<file path="src/rtl/tl_ul_channel_buffer.sv">
// tl_ul_channel_buffer: registered TileLink-UL stage with one 2-entry FIFO on
// the A channel and one on the D channel. Optional per-source outstanding
// tracking and sticky protocol-error flags under TL_BUF_SRC_TRACK_EN.

// 2-entry circular FIFO; ready/valid are decoded from the count flops only,
// so no combinational path runs from one side to the other.
module tl_ul_fifo2 #(
   parameter int W = 8
) (
   input  logic         clock,
   input  logic         reset_n,
   input  logic         in_valid,
   output logic         in_ready,
   input  logic [W-1:0] in_bits,
   output logic         out_valid,
   input  logic         out_ready,
   output logic [W-1:0] out_bits
);
   logic [1:0][W-1:0] mem;
   logic              wr_ptr, rd_ptr;
   logic [1:0]        count;
   logic              push, pop;

   assign in_ready  = (count != 2'd2);
   assign out_valid = (count != 2'd0);
   assign push      = in_valid & in_ready;
   assign pop       = out_valid & out_ready;
   assign out_bits  = mem[rd_ptr];

   // storage, pointers and occupancy; simultaneous push/pop keeps count
   always_ff @(posedge clock or negedge reset_n) begin
      if (!reset_n) begin
         mem    <= '0;
         wr_ptr <= 1'b0;
         rd_ptr <= 1'b0;
         count  <= 2'd0;
      end else begin
         if (push) begin
            mem[wr_ptr] <= in_bits;
            wr_ptr      <= ~wr_ptr;
         end
         if (pop) rd_ptr <= ~rd_ptr;
         case ({push, pop})
            2'b10:   count <= count + 2'd1;
            2'b01:   count <= count - 2'd1;
            default: count <= count;
         endcase
      end
   end
endmodule

module tl_ul_channel_buffer #(
   parameter int ADDR_W = 32,
   parameter int DATA_W = 32,
   parameter int SRC_W  = 2,
   parameter int SZ_W   = 2,
   parameter int A_W    = 3+3+SZ_W+SRC_W+ADDR_W+DATA_W/8+DATA_W+1,
   parameter int D_W    = 3+2+SZ_W+SRC_W+1+1+DATA_W+1
) (
   input  logic                  clock,
   input  logic                  reset_n,
   input  logic                  in_a_valid,
   output logic                  in_a_ready,
   input  logic [A_W-1:0]        in_a_bits,
   output logic                  out_a_valid,
   input  logic                  out_a_ready,
   output logic [A_W-1:0]        out_a_bits,
   input  logic                  out_d_valid,
   output logic                  out_d_ready,
   input  logic [D_W-1:0]        out_d_bits,
   output logic                  in_d_valid,
   input  logic                  in_d_ready,
   output logic [D_W-1:0]        in_d_bits,
   output logic [2**SRC_W-1:0]   busy_o,
   output logic [1:0]            err_o
);
   tl_ul_fifo2 #(.W(A_W)) u_a_fifo (
      .clock(clock), .reset_n(reset_n),
      .in_valid(in_a_valid), .in_ready(in_a_ready), .in_bits(in_a_bits),
      .out_valid(out_a_valid), .out_ready(out_a_ready), .out_bits(out_a_bits)
   );

   tl_ul_fifo2 #(.W(D_W)) u_d_fifo (
      .clock(clock), .reset_n(reset_n),
      .in_valid(out_d_valid), .in_ready(out_d_ready), .in_bits(out_d_bits),
      .out_valid(in_d_valid), .out_ready(in_d_ready), .out_bits(in_d_bits)
   );

`ifdef TL_BUF_SRC_TRACK_EN
   // source field offsets within the packed beats (counted from the LSB)
   localparam int A_SRC_LSB = 1 + DATA_W + DATA_W/8 + ADDR_W;
   localparam int D_SRC_LSB = 1 + DATA_W + 1 + 1;

   logic [2**SRC_W-1:0] busy_q, busy_clr, busy_nxt;
   logic [1:0]          err_q, err_nxt;
   logic [SRC_W-1:0]    a_src, d_src;
   logic                a_fire, d_fire;

   // tracking taps the downstream side, where the monitor sees the link
   assign a_fire = out_a_valid & out_a_ready;
   assign d_fire = out_d_valid & out_d_ready;
   assign a_src  = out_a_bits[A_SRC_LSB +: SRC_W];
   assign d_src  = out_d_bits[D_SRC_LSB +: SRC_W];

   // D clear is applied before the A set, so a same-cycle retire+reissue
   // of one source leaves it busy without flagging reuse
   always_comb begin
      busy_clr = busy_q;
      err_nxt  = err_q;
      if (d_fire) begin
         if (!busy_clr[d_src]) err_nxt[1] = 1'b1;
         busy_clr[d_src] = 1'b0;
      end
      busy_nxt = busy_clr;
      if (a_fire) begin
         if (busy_clr[a_src]) err_nxt[0] = 1'b1;
         busy_nxt[a_src] = 1'b1;
      end
   end

   // outstanding bitmap and sticky error flags
   always_ff @(posedge clock or negedge reset_n) begin
      if (!reset_n) begin
         busy_q <= '0;
         err_q  <= '0;
      end else begin
         busy_q <= busy_nxt;
         err_q  <= err_nxt;
      end
   end

   assign busy_o = busy_q;
   assign err_o  = err_q;
`else
   assign busy_o = '0;
   assign err_o  = '0;
`endif
endmodule
</file>
<file path="config.mk">
export PLATFORM = asap7
export DESIGN_NAME = tl_ul_channel_buffer
export DESIGN_NICKNAME = d
export VERILOG_FILES = /design/src/rtl/tl_ul_channel_buffer.sv
export SDC_FILE = /design/constraint.sdc
export NUM_CORES = 1
export LEC_CHECK = 0
export ABC_AREA = 1
export BUFFER_PORTS_ARGS = -buffer_cell BUFx2_ASAP7_75t_R
export CORE_UTILIZATION = 59
export CORNER = BC
export DETAILED_ROUTE_END_ITERATION = 10
export MAX_ROUTING_LAYER = M5
export PLACE_DENSITY = 0.83
export SLEW_MARGIN = 10
export SYNTH_ARGS = -nofsm -noshare
export SYNTH_HDL_FRONTEND = slang
export SYNTH_SLANG_ARGS = --single-unit
export TNS_END_PERCENT = 10
</file>
<file path="constraint.sdc">
# times in ps, capacitances in fF
create_clock -name clock -period 186 [get_ports clock]
set_input_delay 37.2 -clock clock [delete_from_list [all_inputs] [get_ports clock]]
set_output_delay 37.2 -clock clock [all_outputs]
set_load 0.5 [all_outputs]
</file>
; ---- Word level (Yosys, flattened, before mapping)
; Cells that the tools add are included.
[classes]
addsub = 4
mul = 0
n_div = 0
n_lt_le_gt_ge = 6
n_eq_ne = 6
shift = 0
muxes = 12
bitwise_logic = 8
reduce_logical = 6
[op_table]
columns = operator, count
row1 = $mux W79, 3
row2 = $bwmux W158, 1
row3 = $mux W44, 3
row4 = $bwmux W88, 1
row5 = $demux W79 S1, 1
row6 = $demux W44 S1, 1
row7 = $lt A1 B2 Y1 const B, 4
row8 = $pmux W2 S2, 2
row9 = $reduce_bool A2 Y1, 4
row10 = $add A2 B1 Y2 const B, 2
row11 = $and A1 B1 Y1, 4
row12 = $eq A2 B1 Y1 const B, 2
row13 = $eq A2 B2 Y1 const B, 2
row14 = $ne A2 B2 Y1 const B, 2
row15 = $not A1 Y1, 4
row16 = $sub A2 B1 Y2 const B, 2
row17 = $ge A1 B1 Y1 const B, 2
row18 = $logic_and A1 B1 Y1, 2
[word_totals]
register_bits = 254
latch_bits = 0
mem_bits_rw = 0
mem_bits_ro = 0
in_bits = 129
output_inout_bits = 133
wordCells = 52
mem_count = 0

; ---- Logic depth before layout (Yosys ltp)
; Gate-level depths: netlist of the first run.
[logic_depth]
depth_word = 5
mapped_depth = 7
ltp_nobuf = 4

; ---- Hierarchy
; Synthesis of the first run repeated with hierarchy kept, for this count alone.
[hier_totals]
cells_unflattened = 1671
area_unflattened_um2 = 235.482
[by_module_without_submodules]
columns = module, instances, cells_each, area_each_um2, seq_area_each_um2
row1 = tl_ul_fifo2 at u_a_fifo, 1, 1062, 150.670, 61.411
row2 = tl_ul_fifo2 at u_d_fifo, 1, 602, 84.331, 34.875
row3 = tl_ul_channel_buffer, 1, 7, 0.481, 0.000

; ---- Worst setup path before layout of the first run
; OpenSTA, ideal clock, no wires.
[synth_timing]
path_type = reg2reg
start = register u_d_fifo.count[1]
end = register u_d_fifo.mem[67] in the netlist's numbering
setup_ps = 15.0
t_arrival_ps = 154.9
t_required_ps = 171.0
setup_slack_ps = 16.1
path_stages_with_launch = 8
n_path_buf = 3
period_less_slack_ps = 169.9
path_cell_list = DFFASRHQNx1 -> INVx1 -> AOI21x1 -> BUFx2 -> BUFx6f -> BUFx6f -> NAND3x1 -> NAND2x1
[synth_between]
elab_chain_len = 2
[synth_rtl]
columns = element, line_no
row1 = from (decl), 21  ; logic [1:0] count;
row2 = from (signal assigned), 44  ; 2'b10: count <= count + 2'd1;
row3 = from (signal assigned), 45  ; 2'b01: count <= count - 2'd1;
row4 = from (signal assigned), 46  ; default: count <= count;
row5 = $ne A2 B2 Y1, 24  ; assign in_ready = (count != 2'd2);
row6 = $and A1 B1 Y1, 26  ; assign push = in_valid & in_ready;
row7 = "to (signal, indexed assignment)", 39  ; mem[wr_ptr] <= in_bits;
row8 = to (decl), 19  ; logic [1:0][W-1:0] mem;
; No other way between the ends.
; A chain may end at the register's enable or synchronous reset.

; ---- Worst setup path after layout of the first run
[layout_timing]
start = register u_a_fifo.rd_ptr
end = output port out_a_bits[63]
[layout_between]
elab_chain_len = 2
[layout_rtl]
columns = element, line_no
row1 = from (decl), 20  ; logic wr_ptr, rd_ptr;
row2 = from (signal assigned), 42  ; if (pop) rd_ptr <= ~rd_ptr;
row3 = $mux W79 (implied by the code) (2 in series), 28  ; assign out_bits = mem[rd_ptr];
row4 = to (decl), 67  ; output logic [A_W-1:0] out_a_bits,
; No other way between the ends. The select of a mux whose other input is x is not followed.

==> summary.txt, run 1 <==
Status
  – Status: complete, but fails checks
  – Failing checks: negative setup slack

Power
  – Sw Pwr: 6.39 mW
  – PnR Total Power: 14.6 mW
  – P_int: a little over 8 mW
  – Clock power share: a little under an eighth
  – Worst vdd ir: roughly 17 mV
  – PwrDens: ~47,000 nW/um^2
  – Gate power share: between 60% and 70%
  – Sw Share: 43.9%
  – P_leak: 155 nW
  – Seq pwr share: between 20% and 30%

Setup path
  – Setup crit start: u_a_fifo.rd_ptr
  – R2R Path Start: u_a_fifo.wr_ptr
  – Worst setup EP type: output port
  – Flop2flop setup slack: -42 ps
  – Crit Path Category: flop to output port
  – Worst EP arrival: roughly 220 ps
  – Crit start category: flop
  – WP data required: approximately 150 ps
  – Crit path max fanout: 8

Floorplan
  – Die width: roughly 22 um
  – FP Rows: 73
  – Initial core utilization: between 50% and 60%
  – Die area: 480 um^2
  – Core area: around 400 um^2
  – # IOs: roughly 260
  – Chip height: roughly 22 um

Min path
  – Hold Path Class: input port to flop
  – Hold path startpoint: in_a_bits[12]

Place
  – Global placer's final weighted congestion: 0.613
  – Pre-CTS WS: around 7.9 ps
  – Detailed placement HPWL: approximately 3400 um
  – Port Buffers: 255

Logic synthesis
  – Flops & latches, synth: roughly 250
  – Average cell area after synthesis: between 0.1 and 0.15 um^2
  – Dominant synthesized flop cell: DFFASRHQNx1
  – Sequential fraction of the synthesis area: a little over 40%
  – Largest area contributor in the netlist: DFFASRHQNx1
  – Gate Count Post-Synth: 1,670
  – Ranking of synthesized cells by area: DFFASRHQNx1 41%, NAND3x1 17%, OAI21x1 12%
  – Post-synth ARST share: between 90% and 100%
  – Synth cell count leaders: 254 x DFFASRHQNx1, 254 x INVx1, 254 x NAND2x1
  – Mapped Area: 234 um^2
  – Share of Yosys cell area claimed by the top area cell type: between 40% and 50%
  – Count of cell types in the netlist: 18
  – Syn. warnings: 1

Route
  – Detail Route Antenna Nets: 0
  – DRC viols: 0
  – Final wirelength: 5880 um
  – Drt initial violations: around 400
  – Vias per cell: ~6.9
  – Vias: 18,400
  – Avg WL per Cell: 2.20 um
  – 1st-pass router iterations: 7

Final layout
  – Final #Nets: approximately 2,600
  – Share of layout cells above drive strength 1: between 30 and 40%
  – Area Growth Syn to Fin: 32.3%
  – Antenna Cells: 0

Timing
  – Minimum clock period: 257 ps
  – Tcrit/Tclk final: 138%
  – Final setup violation count: 168
  – Relative slew margins: ~42%
  – Maximum clock rate: 3.90 GHz
  – Final Max Tran Viols: 0
  – Final Hold Viols: 0
  – Setup slack after layout: -70.6 ps
  – Worst-margin pin slew: 185 ps
  – RSZ-0062 raised after global routing: true
  – Setup Total Neg Slack: -8892 ps
  – Clk_skew: 3.46 ps

Clocking
  – Clock buffer depth: 3
  – CTS clk-pin slew, worst paths: around 12 ps
  – CTS tree: done
  – Num CTS Buffers: 31
  – # clock sinks: 254
  – H-tree Lvls: 1
  – Clock Tree Root: BUFx4
  – Worst-skew pair later-pin latency: between 70 and 80 ps

GRT
  – Largest net degree at the start of global routing: between 60 and 70
  – GRT overflow: 0
  – Total track usage: a little under a fifth
  – Vias in the first global route: approximately 18,000
  – First-pass GRT wire length: ~9100 um

Flow run
  – Max-cap viol count: 0
## metrics by stage
stage	instance area [um^2]	hold slack (ps)	util, %	cells
3_3_place_gp	270	44.7	68.8	2274
2_1_floorplan	245	20.3	-	1928
3_5_place_dp	270	44.9	68.8	2274
4_1_cts	306	0.00323	78.2	2664
5_1_grt	309	0.0206	78.9	2675
6_report	309	4.16	78.9	2675
## power groups by stage
stage,clock network [mW],registers (mW),logic (mW)
after floorplan,0,3.96,5.93
after global placement,0,4.02,7.56
after detailed placement,0,4.04,7.65
after CTS,1.71,4.00,8.55
after global routing,1.78,4.09,9.15
final,1.71,4.05,8.81
## per-layer routing
layer	share of wire [%]	wire length, um	global-route usage, %
M3	54	3160	31.4
M7	0	0	-
M4	13	764	2.99
M2	30	1750	32.0
M6	0	0	-
M5	3.6	214	3.22
## registers in the layout (all words and copies together) (netlist names)
register,count
u_a_fifo.rd_ptr,1
u_a_fifo.count,2
u_d_fifo.rd_ptr,1
u_a_fifo.wr_ptr,1
u_d_fifo.count,2
u_a_fifo.mem,158
u_d_fifo.mem,88
u_d_fifo.wr_ptr,1
## worst max-delay path, stage by stage, from the launching register on
cell	delay, ps
DFFASRHQNx1	44
BUFx3	19
BUFx6f	17
BUFx12f	17
NOR2x1	10
AO21x1	18
BUFx2	14
## cell type report
| class | instances | area (um^2) |
|---|---|---|
| Inverter | 256 | 11.3 |
| Sequential cell | 254 | 96.3 |
| Timing Repair Buffer | 696 | 62.3 |
| Tap cell | 146 | 4.26 |
| Fill cell | 1459 | 82.5 |
| Tie cell | 260 | 11.4 |
| Multi-Input combinational cell | 1014 | 116 |
| Clock buffer | 49 | 7.25 |
## cells in the final DEF, fill, tap and decap left out, types with 4 or more instances in the layout
master	count
INVx1	252
NAND2x2	4
BUFx3	89
AO21x1	123
BUFx2	529
NAND3x2	4
NAND2x1	250
BUFx8	32
BUFx24	6
NOR2x1	108
BUFx4	4
TIELOx1	6
BUFx6f	58
BUFx12f	14
NOR2x2	19
XOR2x2	6
BUFx4f	6
DFFASRHQNx1	254
OAI21x1	248
TIEHIx1	254
NAND3x1	242
AOI21x1	6
## worst paths after layout
kind,cells after the start,endpoint
setup / recovery,6,out_a_bits[63]
hold / removal,5,u_a_fifo.mem[91]
setup reg to reg,5,u_a_fifo.mem[50]
hold reg to reg,3,u_a_fifo.mem[53]
max in group asynchronous,4,u_a_fifo.mem[144]
min in group asynchronous,4,u_a_fifo.mem[52]
## cells by family after synthesis
group | after synthesis | share of synthesized area, %
xor gates and xnor gates | 6 | 0.412
DFF | 254 | 41.2
buffers and inverters | 400 | 9.78
and+or+nand+nor | 631 | 31.3
AOI/OAI and AO/OA | 377 | 17.3
other | 2 | 0.0374
## repair_timing
action                                 CTS  global route
hold buffers                           316            10
endpoints found under the hold margin  289            11
setup endpoints to repair              127           206
setup buffers                            7             0
gates resized for setup                 96            46
pin swaps                               18             9
cloned                                  19             1
Note: power is estimated with default switching activity, not from simulation.
==> inputs of run 2 (changes only) <==
--- a/config.mk
+++ b/config.mk
@@ -12,8 +12,8 @@
 export DETAILED_ROUTE_END_ITERATION = 10
 export MAX_ROUTING_LAYER = M5
 export PLACE_DENSITY = 0.83
+export RECOVER_POWER = 50
 export SLEW_MARGIN = 10
 export SYNTH_ARGS = -nofsm -noshare
 export SYNTH_HDL_FRONTEND = slang
 export SYNTH_SLANG_ARGS = --single-unit
-export TNS_END_PERCENT = 10
==> run 2 against run 1 <==
The flow still finishes with violations (negative setup slack); clock power about the same; flip-flop and latch count unchanged; utilization up 6.1 points; highest routed layer unchanged.
==> summary.txt, run 2 (same netlist as run 1, synthesis figures left out) <==
Power
  – Worst vdd ir: 20.2 mV (was 17.1 mV)
  – Sw Share: 44.2% (was 43.9%)
  – Seq pwr share: 25.7% (was 27.8%)
  – Sw Pwr: 7.14 mW (was 6.39 mW)
  – Clock power share: 10.7% (was 11.7%)
  – Gate power share: 63.6% (was 60.5%)
  – PnR Total Power: 16.2 mW (was 14.6 mW)
  – P_leak: 177 nW (was 155 nW)
  – PwrDens: 48,600 nW/um^2 (was 47,100 nW/um^2)
  – P_int: 9.03 mW (was 8.18 mW)

Place
  – Port Buffers: 255 (unchanged)
  – Detailed placement HPWL: 3360 um (unchanged)
  – Global placer's final weighted congestion: 0.613 (unchanged)
  – Placed instance area: 270 um^2 (unchanged)
  – Pre-CTS WS: 7.94 ps (unchanged)

Route
  – Avg WL per Cell: 2.65 um (was 2.20 um)
  – 1st-pass router iterations: 6 (was 7)
  – DRC viols: 0 (unchanged)
  – Vias per cell: 7.28 (was 6.88)
  – Vias: 20,300 (was 18,400)
  – Final wirelength: 7380 um (was 5880 um)
  – DR WL M3: 4120 um (was 3160 um)
  – M4 WL post-DR: 992 um (was 764 um)
  – Detail Route Antenna Nets: 0 (unchanged)
  – Drt initial violations: 520 (was 395)
  – DRT M2 WL: 1980 um (was 1750 um)

Timing
  – Tcrit/Tclk final: 139% (was 138%)
  – Relative slew margins: 36.7% (was 42.3%)
  – Minimum clock period: 259 ps (was 257 ps)
  – Worst-margin pin slew: 203 ps (was 185 ps)
  – Setup slack after layout: -72.5 ps (was -70.6 ps)
  – Min Hold Slack: 3.65 ps (was 4.16 ps)
  – RSZ-0062 raised after global routing: true (unchanged)
  – Final Max Tran Viols: 0 (unchanged)
  – Maximum clock rate: 3.87 GHz (was 3.90 GHz)
  – Clk_skew: 3.91 ps (was 3.46 ps)
  – Final setup violation count: 294 (was 168)
  – Final Hold Viols: 0 (unchanged)

Final layout
  – Final #Nets: 2,749 (was 2,642)
  – Commonest non-fill, non-tap cell in the layout: BUFx2 (unchanged)
  – Largest register FFs: 158 (unchanged)
  – Area Growth Syn to Fin: 42.5% (was 32.3%)
  – Most frequent cells in the layout: 504 x BUFx2, 254 x DFFASRHQNx1, 254 x TIEHIx1 (was 529 x BUFx2, 254 x DFFASRHQNx1, 254 x TIEHIx1)
  – Share of layout cells above drive strength 1: 36.5% (was 31.0%)
  – Antenna Cells: 0 (unchanged)
  – Post-route cell area: 333 um^2 (was 309 um^2)
  – Fillers: 1,183 (was 1,459)
  – Final Util: 85.0% (was 78.9%)
  – Top Registers: u_a_fifo.mem: 158 flops, u_d_fifo.mem: 88 flops (unchanged)
  – Register with the most flip-flops: u_a_fifo.mem (unchanged)

GRT
  – GRT overflow: 0 (unchanged)
  – Largest net degree at the start of global routing: 64 (unchanged)
  – Vias in the first global route: 17,900 (was 17,600)
  – Total track usage: 19.4% (was 18.7%)
  – First-pass GRT wire length: 9340 um (was 9050 um)

Min path
  – Hold Path Class: input port to flop (unchanged)
  – Worst Hold Depth: 5 (unchanged)
  – Hold path startpoint: out_d_bits[31] (was in_a_bits[12])
  – Hold Path Sink: u_d_fifo.mem[31] (was u_a_fifo.mem[91])

Clocking
  – H-tree Lvls: 1 (unchanged)
  – CTS tree: done (unchanged)
  – CTS clk-pin slew, worst paths: 13 ps (was 12 ps)
  – Clock buffer depth: 3 (unchanged)
  – Clock Tree Root: BUFx4 (unchanged)
  – Worst-skew pair later-pin latency: 77 ps (was 76 ps)
  – # clock sinks: 254 (unchanged)
  – Num CTS Buffers: 31 (unchanged)

Setup path
  – Crit Path Category: flop to output port (unchanged)
  – Worst EP arrival: 221 ps (was 219 ps)
  – Worst setup EP type: output port (unchanged)
  – R2R Path Start: u_a_fifo.wr_ptr (unchanged)
  – WP data required: 149 ps (about the same)
  – Reg-to-reg endpoint: u_a_fifo.mem[42] (was u_a_fifo.mem[50])
  – Crit path max fanout: 8 (unchanged)
  – FF-to-FF path depth: 4 (was 5)
  – Crit start category: flop (unchanged)
  – Flop2flop setup slack: -39 ps (was -42 ps)

Floorplan
  – FP Rows: 73 (unchanged)
  – Initial core utilization: 59.7% (unchanged)
  – Die area: 480 um^2 (unchanged)
  – # IOs: 262 (unchanged)
  – Chip height: 21.9 um (unchanged)
  – Die width: 21.9 um (unchanged)
  – Core area: 392 um^2 (unchanged)

Status
  – Status: complete, but fails checks (unchanged)
  – Failing checks: negative setup slack (unchanged)

Flow run
  – Max-cap viol count: 0 (unchanged)
==> run 2: cell count changes in the layout (fill, tap and decap cells not counted), moves of 15 or more <==
cell     delta
BUFx12f    +41
NAND3x2    +15
NOR2x2     +57
BUFx2      -25
BUFx3      +81
NOR2x1     -57
NAND3x1    -15
==> run 2: timing repair <==
action	in CTS	in global routing
setup endpoints to repair	127	300
gates cloned	22	35
hold buffers	309	21
endpoints found under the hold margin	289	26
pin swaps	28	58
setup buffers	19	57
gates resized for setup	172	204
==> run 2: critical path, cell delays in order, from the launching register on <==
cell,delay (ps)
DFFASRHQNx1,43
BUFx3,19
BUFx6f,17
BUFx12f,19
NOR2x1,11
AO21x1,17
BUFx2,13
==> run 2: area by class of cell <==
class	count	area [um^2]	area share, %
sequential	254	96.3	28.9
multi-input combinational	1014	122	36.5
inverter	256	11.4	3.41
timing repair buffer	803	80.9	24.3
tap	146	4.26	1.28
tie	260	11.4	3.41
clock buffer	49	7.25	2.18
==> run 2: layer usage <==
metal	track usage [%]	share of wire [%]
M3	33.4	56
M6	-	0
M4	3.07	13
M2	32.1	27
M7	-	0
M5	3.76	3.8
==> run 2: worst max-delay path by stage <==
stage	slack, ps	endpoint	startpoint
6_report	-73	out_a_bits[63]	u_a_fifo.rd_ptr
5_1_grt	-81	out_a_bits[63]	u_a_fifo.rd_ptr
4_1_cts	-67	out_a_bits[33]	u_a_fifo.rd_ptr
3_5_place_dp	8	out_a_bits[21]	u_a_fifo.rd_ptr
3_3_place_gp	9	out_a_bits[21]	u_a_fifo.rd_ptr
2_1_floorplan	16	u_d_fifo.mem[67]	u_d_fifo.count[1]
==> run 2: power groups by stage <==
stage	clock network, mW	logic [mW]	registers [mW]
3_3_place_gp	0	7.56	4.02
2_1_floorplan	0	5.93	3.96
6_report	1.74	10.3	4.16
3_5_place_dp	0	7.65	4.04
5_1_grt	1.79	10.5	4.19
4_1_cts	1.71	8.83	4.04
==> run 2: through the flow <==
stage / setup TNS (ps) / instances
2_1_floorplan: 0 / 1928
3_5_place_dp: 0 / 2274
5_1_grt: -11143 / 2782
6_report: -9874 / 2782
3_3_place_gp: 0 / 2274
4_1_cts: -7895 / 2672
==> inputs of run 3 (changes only) <==
==> constraint.sdc (replaced) <==
# times in ps, capacitances in fF
create_clock -name clock -period 186 [get_ports clock]
set_input_delay 37.2 -clock clock [delete_from_list [all_inputs] [get_ports clock]]
set_output_delay 37.2 -clock clock [all_outputs]
set_load 1 [all_outputs]
==> run 3 against run 2 <==
The flow still finishes with violations (negative setup slack); via count shrank 5.0%; clock power grew 7%; non-clock buffer count shrank 32; largest power group unchanged; setup slack lost 3.7 ps; first-iteration DRC count shrank 24%; clock-buffer cell count grew 6; worst hold slack lost 0.44 ps; die area is the same; total power shrank 4.7%; maximum frequency shrank 1.4%; global-route usage shrank 1.6 points; cell area shrank 3.0%.
==> summary.txt, run 3 (same netlist as run 1, synthesis figures left out) <==
Timing
  – Final setup violation count: 245 (was 294)
  – Final Hold Viols: 0 (unchanged)
  – Clk_skew: 5.08 ps (was 3.91 ps)
  – Maximum clock rate: 3.81 GHz (was 3.87 GHz)
  – Setup slack after layout: -76.2 ps (was -72.5 ps)
  – RSZ-0062 raised after global routing: true (unchanged)
  – Final Max Tran Viols: 0 (unchanged)
  – Worst-margin pin slew: 131 ps (was 203 ps)
  – Tcrit/Tclk final: 141% (was 139%)
  – Min Hold Slack: 3.20 ps (was 3.65 ps)
  – Relative slew margins: 59.1% (was 36.7%)
  – Minimum clock period: 262 ps (was 259 ps)

Final layout
  – Commonest non-fill, non-tap cell in the layout: BUFx2 (unchanged)
  – Final #Nets: 2,716 (was 2,749)
  – Register with the most flip-flops: u_a_fifo.mem (unchanged)
  – Largest register FFs: 158 (unchanged)
  – Most frequent cells in the layout: 571 x BUFx2, 254 x DFFASRHQNx1, 254 x TIEHIx1 (was 504 x BUFx2, 254 x DFFASRHQNx1, 254 x TIEHIx1)
  – Area Growth Syn to Fin: 38.2% (was 42.5%)
  – Top Registers: u_a_fifo.mem: 158 flops, u_d_fifo.mem: 88 flops (unchanged)
  – Share of layout cells above drive strength 1: 35.1% (was 36.5%)
  – Post-route cell area: 323 um^2 (was 333 um^2)
  – Antenna Cells: 0 (unchanged)

Route
  – Final wirelength: 6490 um (was 7380 um)
  – 1st-pass router iterations: 6 (unchanged)
  – Avg WL per Cell: 2.35 um (was 2.65 um)
  – Vias: 19,200 (was 20,300)
  – Drt initial violations: 395 (was 520)
  – Detail Route Antenna Nets: 0 (unchanged)
  – DRC viols: 0 (unchanged)
  – Vias per cell: 6.98 (was 7.28)

Setup path
  – Worst setup EP type: output port (unchanged)
  – Crit start category: flop (unchanged)
  – Worst EP arrival: 225 ps (was 221 ps)
  – Crit path max fanout: 7 (was 8)
  – Setup crit start: u_d_fifo.rd_ptr (was u_a_fifo.rd_ptr)
  – WP data required: 149 ps (about the same)
  – Crit Path Category: flop to output port (unchanged)
  – R2R Path Start: u_a_fifo.count[1] (was u_a_fifo.wr_ptr)

Floorplan
  – FP Rows: 73 (unchanged)
  – Die width: 21.9 um (unchanged)
  – # IOs: 262 (unchanged)
  – Core area: 392 um^2 (unchanged)
  – Initial core utilization: 59.7% (unchanged)
  – Chip height: 21.9 um (unchanged)
  – Die area: 480 um^2 (unchanged)

Clocking
  – Worst-skew pair later-pin latency: 78 ps (was 77 ps)
  – H-tree Lvls: 1 (unchanged)
  – Clock Tree Root: BUFx4 (unchanged)
  – # clock sinks: 254 (unchanged)
  – Num CTS Buffers: 30 (was 31)
  – CTS tree: done (unchanged)
  – Clock buffer depth: 3 (unchanged)
  – CTS clk-pin slew, worst paths: 13 ps (about the same)

GRT
  – GRT overflow: 0 (unchanged)
  – Vias in the first global route: 17,600 (was 17,900)
  – Largest net degree at the start of global routing: 66 (was 64)
  – Total track usage: 17.8% (was 19.4%)
  – First-pass GRT wire length: 8760 um (was 9340 um)

Place
  – Global placer's final weighted congestion: 0.620 (was 0.613)
  – Port Buffers: 255 (unchanged)
  – Detailed placement HPWL: 3300 um (was 3360 um)
  – Placed instance area: 268 um^2 (was 270 um^2)

Power
  – Worst vdd ir: 17.0 mV (was 20.2 mV)
  – Seq pwr share: 26.7% (was 25.7%)
  – PwrDens: 47,700 nW/um^2 (was 48,600 nW/um^2)
  – Gate power share: 61.2% (was 63.6%)
  – P_leak: 166 nW (was 177 nW)
  – Clock power share: 12.1% (was 10.7%)
  – Sw Pwr: 6.88 mW (was 7.14 mW)
  – Sw Share: 44.6% (was 44.2%)
  – P_int: 8.53 mW (was 9.03 mW)

Min path
  – Hold path startpoint: out_d_bits[13] (was out_d_bits[31])
  – Hold Path Class: input port to flop (unchanged)

Status
  – Failing checks: negative setup slack (unchanged)
  – Status: complete, but fails checks (unchanged)

Flow run
  – Max-cap viol count: 0 (unchanged)
-- run 3: cell count changes in the layout (fill, tap and decap cells not counted), sizes merged --
| cell | before | now |
|---|---|---|
| INV | 256 | 257 |
| BUF | 852 | 826 |
-- run 3: path summary, 6_finish.rpt --
path	endpoint	slack, ps	depth (start not counted)
setup / recovery	in_d_bits[41]	-76	5
hold / removal	u_d_fifo.mem[13]	3	5
setup reg to reg	u_a_fifo.mem[36]	-16	9
hold reg to reg	u_a_fifo.mem[39]	45	3
max in group asynchronous	u_a_fifo.mem[113]	119	4
min in group asynchronous	u_a_fifo.mem[12]	19	4
-- run 3: worst max-delay path: stages (launching register included) --
cell and delay, ps:
DFFASRHQNx1 51, BUFx6f 21, BUFx24 23, NOR2x2 8, AO21x1 19, BUFx3 14
-- run 3: repair_timing --
item,in CTS,in global routing
pin swaps,10,26
hold buffers,326,53
gates resized for setup,65,191
setup buffers,19,27
cloned,6,24
endpoints found under the hold margin,290,83
setup endpoints to repair,127,251
-- run 3: stage by stage --
step / util (%) / setup TNS (ps) / total power, mW / setup WS, ps / instances
3_5_place_dp: 68.5 / 0 / 11.8 / 7.71 / 2271
5_1_grt: 82.5 / -11097 / 15.8 / -85.5 / 2757
4_1_cts: 78.0 / -7913 / 14.3 / -69.3 / 2678
6_report: 82.5 / -9087 / 15.4 / -76.2 / 2757
3_3_place_gp: 68.5 / 0 / 11.7 / 9.01 / 2271
2_1_floorplan: - / 0 / 10.0 / 16.1 / 1928
-- run 3: cell type report --
class / count / area [um^2]
clock inverters: 1 / 0.102
multi-input cells: 1014 / 120
repair buffers: 771 / 71.2
fillers: 1302 / 68.7
inverters: 256 / 11.3
tie cells: 260 / 11.4
flip-flops and latches: 254 / 96.3
clock buffers: 55 / 8.09
well taps: 146 / 4.26
-- run 3: power by group through the flow --
stage,Clock (mW),Combinational [mW],Sequential [mW]
2_1_floorplan,0,6.07,3.96
3_3_place_gp,0,7.64,4.02
3_5_place_dp,0,7.73,4.04
4_1_cts,1.84,8.40,4.01
5_1_grt,1.92,9.74,4.16
6_report,1.87,9.43,4.12
-- run 3: per-layer routing --
layer,track usage [%],vias to the layer above,routed length [um]
M1,-,6815,-
M2,30.1,10400,1810
M3,30.2,1788,3530
M4,2.92,272,864
M5,3.11,0,281
M6,-,0,0
M7,-,-,0
